===== src/rtl/cp0_hazard_stall.sv =====
// Turns the CP0 EPC-hazard bubble code into a multi-cycle pipeline stall.
// PC and IF/ID are held and NOPs are injected into ID/EX until the pending
// mtc0-to-EPC write has committed. Also keeps a saturating count of injected NOPs.
module cp0_hazard_stall #(
    parameter int unsigned WB_DIST = 4,
    parameter int unsigned CNT_W   = 32
) (
    input  logic             clk,
    input  logic             rst,
    input  logic [1:0]       cp0bubble,
    input  logic             ext_stall,
    input  logic             flush,
    output logic             pc_hold,
    output logic             ifid_hold,
    output logic             idex_bubble,
    output logic             busy,
    output logic [CNT_W-1:0] bubble_total
);

    localparam logic StIdle  = 1'b0;
    localparam logic StStall = 1'b1;

    localparam logic [3:0] WbDist = 4'(WB_DIST);

    logic             state_q, state_d;
    logic [2:0]       cnt_q, cnt_d;
    logic [CNT_W-1:0] total_q, total_d;

    logic [3:0] diff;
    logic [2:0] n_len;
    logic       n_pos;
    logic       stall_now;

    // Stall length from the code; a non-positive distance means no stall.
    always_comb begin
        diff  = WbDist - {2'b00, cp0bubble};
        n_len = diff[2:0];
        n_pos = ~diff[3] & (diff[2:0] != 3'd0);
    end

    // Mealy stall request: immediate in IDLE, forced in STALL, killed by flush or reset.
    always_comb begin
        stall_now = ~rst & ~flush &
                    ((state_q == StStall) |
                     ((state_q == StIdle) & (cp0bubble != 2'b00) & n_pos));
    end

    assign pc_hold      = stall_now;
    assign ifid_hold    = stall_now;
    assign idex_bubble  = stall_now;
    assign busy         = (state_q == StStall);
    assign bubble_total = total_q;

    // Next-state: flush beats ext_stall; the stall length is latched on entry only.
    always_comb begin
        state_d = state_q;
        cnt_d   = cnt_q;
        if (flush) begin
            state_d = StIdle;
            cnt_d   = 3'd0;
        end else if (!ext_stall) begin
            if (state_q == StIdle) begin
                if ((cp0bubble != 2'b00) && n_pos && (n_len >= 3'd2)) begin
                    state_d = StStall;
                    cnt_d   = n_len - 3'd1;
                end
            end else begin
                if (cnt_q <= 3'd1) begin
                    state_d = StIdle;
                    cnt_d   = 3'd0;
                end else begin
                    cnt_d = cnt_q - 3'd1;
                end
            end
        end
    end

    // Count NOPs that actually advance into ID/EX, saturating at all-ones.
    always_comb begin
        total_d = total_q;
        if (stall_now && !ext_stall && (total_q != {CNT_W{1'b1}})) begin
            total_d = total_q + {{(CNT_W-1){1'b0}}, 1'b1};
        end
    end

    // State, remaining-cycle counter and statistics registers.
    always_ff @(posedge clk or posedge rst) begin
        if (rst) begin
            state_q <= StIdle;
            cnt_q   <= 3'd0;
            total_q <= '0;
        end else begin
            state_q <= state_d;
            cnt_q   <= cnt_d;
            total_q <= total_d;
        end
    end

endmodule


===== config.mk =====
export PLATFORM = ihp-sg13g2
export DESIGN_NAME = cp0_hazard_stall
export DESIGN_NICKNAME = d
export VERILOG_FILES = /design/src/rtl/cp0_hazard_stall.sv
export SDC_FILE = /design/constraint.sdc
export NUM_CORES = 1
export LEC_CHECK = 0
export ABC_AREA = 1
export BUFFER_PORTS_ARGS = -buffer_cell sg13g2_buf_2
export CAP_MARGIN = 20
export CORE_MARGIN = 18
export CORE_UTILIZATION = 35
export DETAILED_ROUTE_END_ITERATION = 10
export PLACE_DENSITY_LB_ADDON = 0.1
export SETUP_SLACK_MARGIN = 0.2
export SYNTH_ARGS = -nofsm -noshare
export SYNTH_HDL_FRONTEND = slang
export SYNTH_SLANG_ARGS = --single-unit

===== constraint.sdc =====
create_clock -name clk -period 1.9 [get_ports clk]
set_clock_uncertainty 0.2 [all_clocks]
set_input_delay 0.095 -clock clk [delete_from_list [all_inputs] [get_ports clk]]
set_output_delay 0.095 -clock clk [all_outputs]
set_load 0.03 [all_outputs]

## Word level (Yosys, flattened, before mapping)

Cells that the tools add are included.

- Input bits: 6
- Word-level logic and storage cells: 40
- Output and inout port bits: 36
- Flip-flop bits (word level): 36

- Add/subtract/negate cells: 4
- Magnitude comparators: 2
- Bitwise operators: 10
- Muxes and demuxes: 10
- Reductions and logical operators: 9
- Equal/unequal tests: 2

Operator list:

| cell | count |
|---|---|
| $add A32 B1 Y32 const B | 1 |
| $ne A32 B32 Y1 const B | 1 |
| $mux W3 | 5 |
| $reduce_bool A3 Y1 | 2 |
| $sub A3 B1 Y3 const B | 2 |
| $and A1 B1 Y1 | 5 |
| $mux W1 | 5 |
| $logic_and A1 B1 Y1 | 4 |
| $not A1 Y1 | 4 |
| $sub A3 B2 Y4 const A | 1 |
| $ge A3 B2 Y1 const B | 1 |
| $le A3 B1 Y1 const B | 1 |
| $ne A2 B1 Y1 const B | 1 |
| $reduce_and A2 Y1 | 1 |
| $reduce_bool A2 Y1 | 1 |
| $logic_not A1 Y1 | 1 |
| $or A1 B1 Y1 | 1 |

## Logic depth before layout (Yosys ltp)

Gate-level depths: netlist of run 1.

- Depth after elaboration: 9
- Gate-level depth with buffers: 17
- Gate-level depth less buffers: 17

## Worst setup path after synthesis of run 1

OpenSTA, ideal clock, no wires.

- Path kind: register to register
- Start: register total_q[0] (netlist: bubble_total[0])
- End: register total_q[25] (netlist: bubble_total[25])
- Library setup time: 0.118 ns
- Period minus slack after synthesis: 2.201 ns
- Slack: -0.301 ns
- Stages on the path, launching flop included: 18
- Buffers on the path: 0
- Required time: 1.582 ns
- Arrival time: 1.883 ns
- Cells stage by stage: dfrbpq_1 > nand2_2 > nor3_2 > nand4_1 > nor2_2 > nand2_2 > nor2_2 > nand3_1 > nor2_2 > nand2_2 > nor2_2 > nand3_1 > nor3_2 > nand2_1 > nand2_1 > nand2_1 > nand2b_2 > nand2_2

- Cells in the longest elaborated chain, start to end: 2
- Elaborated cells between the ends (all ways): 3
- Classes of those cells: add/sub: 1; eq/ne: 1; reduce/logical: 1

RTL lines:

| what | RTL line | text |
|---|---|---|
| start, declared | 27 | `logic [CNT_W-1:0] total_q, total_d;` |
| start signal, assigned | 95 | `total_q <= total_d;` |
| parallel branches: the longest is 2 deep, another holds $add A32 B1 Y32 | n/a |  |

Several ways; the timed one is not identified.
A chain may end at the register's enable or synchronous reset.

## Worst setup path in the final report of run 1

- Start: register total_q[1] (netlist: bubble_total[1])
- End: register total_q[3] (netlist: bubble_total[3])

Same word-level chain as after synthesis.

==> impl_metrics.toml, run 1 <==
[detailed_routing]
drc = 0
vias = 1949
metal4_length_um = 167
drt-metal2-wl_mm = 4.497
postRouteWirelength_mm = 7.724
ant_nets = 0
wl_metal3_mm = 3.060
drt_first_pass_iters = 4
first_iter_violations = 93
wl_per_cell_um = 19.75
via_per_inst = 4.985

[synthesis]
ys.flop_type = "dfrbpq_1"
syn_area_per_cell_um2 = 15.32
synth_nets = 242
yosys_warnings = 1
synth_sequential_area_ratio_pct = 48.77
synth-seq-cells = 36
syn-cell-area_um2 = 3616
yosys.cell_types.count = 25
syn_inst = 236

[final_layout]
nets = 393
final_cell_mix = "buf_1 (79), buf_2 (54), inv_1 (32), dfrbpq_1 (32), nand2_1 (28)"
stdcell_area_um2 = 5162
final_cells = 391
syn_to_final_growth_pct = 42.75
regArea_um2 = 1771
drive_gt1_share_pct = 28.13
diodes = 0
final_common_cell = "buf_1"
fillers = 608
final_core_util_pct = 51.86
multi_input_area_um2 = 1646

[global_route]
grt_antenna_before_repair = 0
grt_overflow_total = 0
grt_pass1_vias = 2044
grt_util_all_layers_pct = 5.859
grt_first_pass_wirelength_mm = 12.43
grt_max_degree = 9

[critical_path]
regToRegStartpoint = "bubble_total[1]"
cp_max_fo = 2
critPathLaunchType = "flop"
cp-startpoint = "bubble_total[1]"
cp_top_family = "buffers and inverters"
crit_cells = 23
cp_slowest_cell = "dfrbpq_2"
path_common_cell = "buf_1"
cp.buffers_inverters = 19
worstPathRequired_ps = 1800
rr_worst_depth = 23
cpPeakStageDelay_ps = 190
critPathKind = "reg -> reg"
end_kind = "flop"
arrival_ps = 1980
path_cells = "nand2_2 -> buf_1 -> buf_1 -> buf_1 -> buf_1 -> buf_1 -> buf_2 -> buf_1 -> buf_1 -> buf_1 -> buf_2 -> buf_2 -> buf_2 -> buf_1 -> buf_1 -> buf_1 -> buf_1 -> buf_2 -> buf_8 -> buf_8 -> nor2_2 -> xnor2_1 -> o21ai_1"

[place]
dpl_worst_slack_ps = -98.79
hpwlAfterDp_mm = 5.151
place_area_um2 = 4260
dp.cells = 313
portBuffers = 41
gp_congestion = 0.4665

[min_path]
hold_class = "in -> reg"
holdCritStartpoint = "flush"
hold_depth = 4

[power_and_ir_drop]
p_per_area_nw_per_um2 = 355.6
p_total_mw = 1.835
swShare_pct = 20.74
comb_power_share_pct = 19.6
p_leak_nw = 323.5
peakVddDrop_v = 0.003984
clockPowerShare_pct = 20.8
switchingPower_mw = 0.3807
p_seq_share_pct = 59.6
internal_power_mw = 1.454

[clock_tree]
path_clk_slew_ps = 40
cts_tree = "built"
cts.sinks = 36
h-tree-depth = 3
cts-root-buf = "buf_4"
cts_buffers = 9
clock_latency_ps = 230
cts.path.max_buffers = 2

[floorplanning]
fp-row-count = 26
ios = 42
start_util_pct = 36.33
tap_cells = 0
die_area_um2 = 18950
core-area_um2 = 9954
die_w_um = 137.6
die_h_um = 137.6

[sta]
finalCritPeriodShare_pct = 109.7
max_freq_mhz = 480.0
final_hold_viol_count = 0
setup_slack_ps = -183.4
tightest_slew_ps = 298.7
slew_headroom_pct = 88.09
rsz0062_at_grt = "true"
setup-violations-final = 32
drv_fanout = 0
drv_slew = 0
min_period_ps = 2083

[outcome]
violations = "setup timing"
status = "finished with violations"

[run]
drv_cap = 0
-- logic make-up after synthesis --
logic type      after synthesis  synth area share [%]
compound gates               38                 9.732
xor+xnor                     22                 8.831
buf+inv                      37                 8.229
flops                        36                 48.77
simple gates                103                 24.44
-- path summary, 6_finish.rpt --
path | slack, ps | to
max in group asynchronous | 920 | bubble_total[22]
hold reg to reg | 70 | cnt_q[2]
min in group asynchronous | 70 | cnt_q[0]
setup reg to reg | -180 | bubble_total[3]
setup / recovery | -180 | bubble_total[3]
hold / removal | 60 | cnt_q[2]
-- sequential cells by signal, indices dropped and copies added, names as in the netlist --
register      flops
bubble_total     32
busy              1
cnt_q             3
-- Yosys cell counts (3+ instances only) --
cell type | instances | share of area, %
nand2_1 | 41 | 8.2
dfrbpq_1 | 36 | 49
inv_1 | 29 | 4.4
o21ai_1 | 23 | 5.8
xnor2_1 | 19 | 7.6
nor2_1 | 16 | 3.2
a21oi_1 | 12 | 3.0
nand3_1 | 11 | 2.8
nor3_1 | 7 | 1.8
buf_8 | 5 | 3.3
nand2b_1 | 5 | 1.3
nand4_1 | 5 | 1.5
nand2_2 | 4 | 1.2
nor2_2 | 4 | 1.2
xor2_1 | 3 | 1.2
-- routing by layer --
layer / share of wire [%] / GRT usage [%]
Metal2: 58 / 16.02
Metal3: 40 / 8.404
Metal4: 2.2 / 0
Metal5: 0 / 0
-- worst reg2reg max path: cells and delay by family, from the launching register on --
kind            cells  stage delay [ps]
buf+inv            19             1250
flops               1              190
simple gates        2              110
compound gates      1              110
xor+xnor            1               60
-- metrics by stage --
step	hold WS, ps	setup TNS (ps)
after global placement	62.38	-12.45
after global routing	59.05	-8170
after floorplan	37.32	-3945
final	59.98	-2504
after detailed placement	64.05	-1644
after CTS	37.52	-1068
-- final cells by class --
class | instances | share of cell area [%]
sequential | 36 | 34.31
multi-input combinational | 163 | 31.88
inverter | 30 | 3.234
clock buffer | 11 | 2.812
timing repair buffer | 147 | 27.35
clock inverter | 4 | 0.4218
-- what timing repair did --
| item | CTS | global route |
|---|---|---|
| pin swaps | 4 | 5 |
| hold endpoints to repair | 6 | 0 |
| setup endpoints to repair | 32 | 32 |
| setup buffers | 51 | 4 |
| hold buffers | 8 | 0 |
| resized for setup | 27 | 13 |
-- power by group through the flow --
stage               logic (mW)  clock network (mW)  registers, mW
floorplan               0.0999                   0           1.15
global placement         0.225                   0           1.11
detailed placement       0.224                   0           1.11
CTS                      0.308               0.393           1.09
global route             0.390               0.433           1.10
finish                   0.360               0.381           1.09
Note: power is estimated with default switching activity, not from simulation.
==> inputs of run 2 (changes only) <==
--- a/config.mk
+++ b/config.mk
@@ -6,11 +6,11 @@
 export NUM_CORES = 1
 export LEC_CHECK = 0
 export ABC_AREA = 1
-export BUFFER_PORTS_ARGS = -buffer_cell sg13g2_buf_2
 export CAP_MARGIN = 20
 export CORE_MARGIN = 18
 export CORE_UTILIZATION = 35
 export DETAILED_ROUTE_END_ITERATION = 10
+export DONT_BUFFER_PORTS = 1
 export PLACE_DENSITY_LB_ADDON = 0.1
 export SETUP_SLACK_MARGIN = 0.2
 export SYNTH_ARGS = -nofsm -noshare
==> run 2 against run 1 <==
The flow still finishes with violations (setup timing). Power shrank 3.4%. Final cell count down 14%. Fmax decreased by 1.9%. Largest cell class unchanged. Global-route usage fell by 0.52 points. Flip-flop and latch count is the same.
==> impl_metrics.toml, run 2 (synthesized netlist as in run 1, its figures left out) <==
[power_and_ir_drop]
clockPowerShare_pct = 21.3
comb_power_share_pct = 17.1
p_per_area_nw_per_um2 = 370.6
internal_power_mw = 1.403
peakVddDrop_v = 0.003125
p_seq_share_pct = 61.7
p_leak_nw = 348.2
switchingPower_mw = 0.3686
swShare_pct = 20.80

[final_layout]
drive_gt1_share_pct = 21.30
final_common_cell = "buf_1"
largest_register_ff_count = 32
final_cell_mix = "buf_1 (70), inv_1 (32), dfrbpq_1 (32)"
nets = 340
syn_to_final_growth_pct = 32.26
diodes = 0
stdcell_area_um2 = 4783

[global_route]
grt_pass1_vias = 1750
grt_overflow_total = 0
grt_util_all_layers_pct = 5.338
grt_max_degree = 9
grt_first_pass_wirelength_mm = 11.22
grt_antenna_before_repair = 0

[critical_path]
cp_max_fo = 2
cp-startpoint = "bubble_total[0]"
r2r-end = "bubble_total[3]"
regToRegStartpoint = "bubble_total[0]"
r2r_setup_slack_ps = -220
end_kind = "flop"
arrival_ps = 2010
worstPathRequired_ps = 1790
critPathLaunchType = "flop"
rr_worst_depth = 23
critPathKind = "reg -> reg"

[min_path]
hold_class = "in -> async"

[sta]
finalCritPeriodShare_pct = 111.8
min_period_ps = 2123
drv_slew = 0
max_freq_mhz = 471.0
slew_headroom_pct = 84.95
drv_fanout = 0
setup_slack_ps = -223.3
rsz0062_at_grt = "true"
tightest_slew_ps = 377.5
setup-violations-final = 30
final_hold_viol_count = 0
tns_ps = -2365

[clock_tree]
clock_latency_ps = 230
path_clk_slew_ps = 40
cts.sinks = 36
cts_buffers = 9
cts.path.max_buffers = 2
cts_tree = "built"
h-tree-depth = 3
cts-root-buf = "buf_4"

[detailed_routing]
via_per_inst = 5.263
vias = 1779
drc = 0
drt_first_pass_iters = 4
postRouteWirelength_mm = 7.249
wl_per_cell_um = 21.45
first_iter_violations = 76
ant_nets = 0

[floorplanning]
core-area_um2 = 9954
tap_cells = 0
die_h_um = 137.6
die_area_um2 = 18950
ios = 42
start_util_pct = 36.33
fp-row-count = 26
die_w_um = 137.6

[place]
portBuffers = 0
place_area_um2 = 3977
gp_congestion = 0.4823
hpwlAfterDp_mm = 5.292

[run]
drv_cap = 0

[outcome]
status = "finished with violations"
violations = "setup timing"
run 2: changes by cell type in the layout (fill, tap and decap cells not counted), sizes merged:
cell | previous run | this run
buf | 150 | 96
dlygate4sd2 | 0 | 1
run 2: through the flow:
| stage | utilization [%] | instances | power, mW | worst slack (ps) | hold WS [ps] |
|---|---|---|---|---|---|
| 2_1_floorplan | - | 236 | 1.252 | -239.1 | 37.32 |
| 3_3_place_gp | 39.96 | 281 | 1.303 | -195.0 | 50.07 |
| 3_5_place_dp | 39.96 | 281 | 1.306 | -166.7 | 48.63 |
| 4_1_cts | 44.91 | 314 | 1.714 | -138.8 | 75.58 |
| 5_1_grt | 48.05 | 338 | 1.852 | -396.7 | 81.09 |
| 6_report | 48.05 | 338 | 1.772 | -223.3 | 55.30 |
run 2: area by class of cell:
class	instances	area, um2
fillers	590	5171
clock buffers	11	145.2
repair buffers	94	999.7
clock inverters	4	21.77
inverters	30	166.9
multi-input cells	163	1678
flip-flops and latches	36	1771
run 2: power groups by stage:
stage                     Combinational (mW)  Clock [mW]  Sequential [mW]
after global routing                   0.332       0.425             1.10
after global placement                 0.200           0             1.10
after detailed placement               0.202           0             1.10
final                                  0.303       0.377             1.09
after CTS                              0.232       0.391             1.09
after floorplan                       0.0999           0             1.15
run 2: timing repair:
action                                 CTS  global route
endpoints found under the hold margin    8             0
setup buffers                            9            24
setup endpoints to repair               32            34
pin swaps                                5            21
hold buffers                             9             0
gates resized for setup                 17            28
run 2: worst max path at each step:
stage               cells after the start          endpoint  slack [ps]
floorplan                              17  bubble_total[25]        -240
global placement                       15   bubble_total[8]        -200
detailed placement                     15  bubble_total[16]        -170
CTS                                    19  bubble_total[25]        -140
global route                           23   bubble_total[3]        -400
finish                                 23   bubble_total[3]        -220
run 2: critical path: stages, from the launching register on:
cell      delay (ps)
dfrbpq_2         190
nand2_2           70
buf_1             80
buf_1             60
buf_1             60
buf_1             60
buf_1             70
buf_1             80
buf_1             70
buf_1             60
buf_1             70
buf_1             70
buf_1             60
buf_1             70
buf_1             70
buf_1             70
buf_1             60
buf_1             60
buf_1             60
buf_1             60
buf_1             80
nor2_1            70
xnor2_1           70
o21ai_1          110
run 2: routing by layer:
layer	share of wire, %	wire, um	up-vias	global-route usage (%)
Metal5	0	0	-	0
Metal4	0.87	63	0	0
Metal3	44	3193	13	8.532
Metal2	55	3992	777	13.43
Metal1	-	-	989	-
==> inputs of run 3 (changes only) <==
==> constraint.sdc (replaced) <==
create_clock -name clk -period 2.1 [get_ports clk]
set_clock_uncertainty 0.2 [all_clocks]
set_input_delay 0.105 -clock clk [delete_from_list [all_inputs] [get_ports clk]]
set_output_delay 0.105 -clock clk [all_outputs]
set_load 0.03 [all_outputs]
==> run 3 against run 2 <==
Largest cell class unchanged. Critical path type unchanged. Sequential power fell by 9%. Setup slack improved by 200 ps. Core utilization shrank 1.1 points. Largest power group unchanged. Critical path depth fell by 7. Critical endpoint is now bubble_total[8]. The run still ends with setup timing unresolved. Combinational power fell by 30%. Global-route usage barely moved. Register-to-register slack improved by 200 ps.
==> impl_metrics.toml, run 3 (synthesized netlist as in run 1, its figures left out) <==
[clock_tree]
clock_latency_ps = 230
h-tree-depth = 3
cts_buffers = 9
cts.sinks = 36
cts.path.max_buffers = 2
path_clk_slew_ps = 40
cts-root-buf = "buf_4"
cts_tree = "built"

[power_and_ir_drop]
p_per_area_nw_per_um2 = 331.0
p_total_mw = 1.547
peakVddDrop_v = 0.002283
p_leak_nw = 352.4

[critical_path]
arrival_ps = 2020
critPathLaunchType = "flop"
rr_worst_depth = 16
end_kind = "flop"
crit_cells = 16
path_cells = "nand2_2 -> nor3_2 -> nand4_1 -> buf_2 -> nor3_2 -> nand4_1 -> buf_1 -> nor3_2 -> nand4_1 -> nor3_2 -> nand3_1 -> nand2_2 -> buf_8 -> buf_16 -> nand2_2 -> o21ai_1"
cp_slowest_cell = "dfrbpq_2"
worstPathRequired_ps = 1990
cpPeakStageDelay_ps = 190
cp_max_fo = 7
critPathKind = "reg -> reg"
cp.buffers_inverters = 4
cp_top_family = "simple AND/OR/NAND/NOR gates"
path_common_cell = "nor3_2"

[detailed_routing]
first_iter_violations = 77
postRouteWirelength_mm = 6.969
via_per_inst = 5.476
ant_nets = 0
drc = 0
drt_first_pass_iters = 4
wl_per_cell_um = 22.12
vias = 1725

[outcome]
status = "finished with violations"
violations = "setup timing"

[place]
dp.cells = 266
hpwlAfterDp_mm = 5.008
gp_congestion = 0.4839
dpl_worst_slack_ps = -163.7
place_area_um2 = 3810
portBuffers = 0

[min_path]
hold_class = "in -> reg"
hold_depth = 3

[floorplanning]
ios = 42
die_w_um = 137.6
core-area_um2 = 9954
tap_cells = 0
fp-row-count = 26
die_area_um2 = 18950
die_h_um = 137.6
start_util_pct = 36.33

[final_layout]
final_cells = 315
largest_register_ff_count = 32
final_common_cell = "buf_1"
syn_to_final_growth_pct = 29.25
stdcell_area_um2 = 4674
nets = 317
diodes = 0
final_core_util_pct = 46.96
final_cell_mix = "buf_1 (47), inv_1 (33), dfrbpq_1 (32)"
drive_gt1_share_pct = 23.49

[sta]
tightest_slew_ps = 377.0
setup_slack_ps = -23.60
finalCritPeriodShare_pct = 101.1
drv_fanout = 0
final_hold_viol_count = 0
min_period_ps = 2124
drv_slew = 0
max_freq_mhz = 470.9
hold-worst-slack_ps = 19.92
setup-violations-final = 17
tns_ps = -188.3
rsz0062_at_grt = "true"
slew_headroom_pct = 84.97

[global_route]
grt_max_degree = 9
grt_first_pass_wirelength_mm = 11.16
grt_pass1_vias = 1781
grt_util_all_layers_pct = 5.296
grt_overflow_total = 0
grt_antenna_before_repair = 0

[run]
drv_cap = 0
## run 3: cell types whose count changed in the layout (fill, tap and decap cells not counted), moves of 2 or more
| cell | delta |
|---|---|
| a21oi_2 | -3 |
| buf_1 | -23 |
| nand2_1 | -6 |
| a21oi_1 | +3 |
| nand2_2 | +6 |
| buf_4 | -2 |
## run 3: what timing repair did
action                                  in CTS  in global routing
hold buffers                                 9                  0
gates resized for setup                     46                  9
hold endpoints to repair                     8                  0
setup buffers                               17                  8
endpoints found under the setup margin      32                 32
pin swaps                                   10                  8
## run 3: worst min-delay path, cell delays in order
cell and delay [ps]:
xnor2_1 70, a21oi_1 130, a21oi_1 70
## run 3: report_power, final
part | internal, mW | switching, mW
combinational | 0.0918 | 0.120
clock | 0.173 | 0.169
sequential | 0.973 | 0.0199
total | 1.24 | 0.309
## run 3: final timing paths
path                            startpoint               end  slack (ps)
setup / recovery           bubble_total[0]   bubble_total[8]         -20
hold / removal                cp0bubble[0]          cnt_q[2]          20
setup reg to reg           bubble_total[0]   bubble_total[8]         -20
hold reg to reg                   cnt_q[2]          cnt_q[2]          80
max in group asynchronous              rst   bubble_total[2]        1300
min in group asynchronous              rst  bubble_total[17]          90
## run 3: metal layers
metal	up-vias	GRT usage, %	routed length, um
Metal1	949	-	-
Metal2	752	13.55	3777
Metal3	24	8.294	3095
Metal4	0	0	97
Metal5	-	0	0
## run 3: area by class of cell
class                   count  area, um2
clock inverters             4      21.77
fillers                   606       5280
flip-flops and latches     36       1771
inverters                  30      165.1
repair buffers             71      874.5
clock buffers              11      145.2
multi-input cells         163       1696
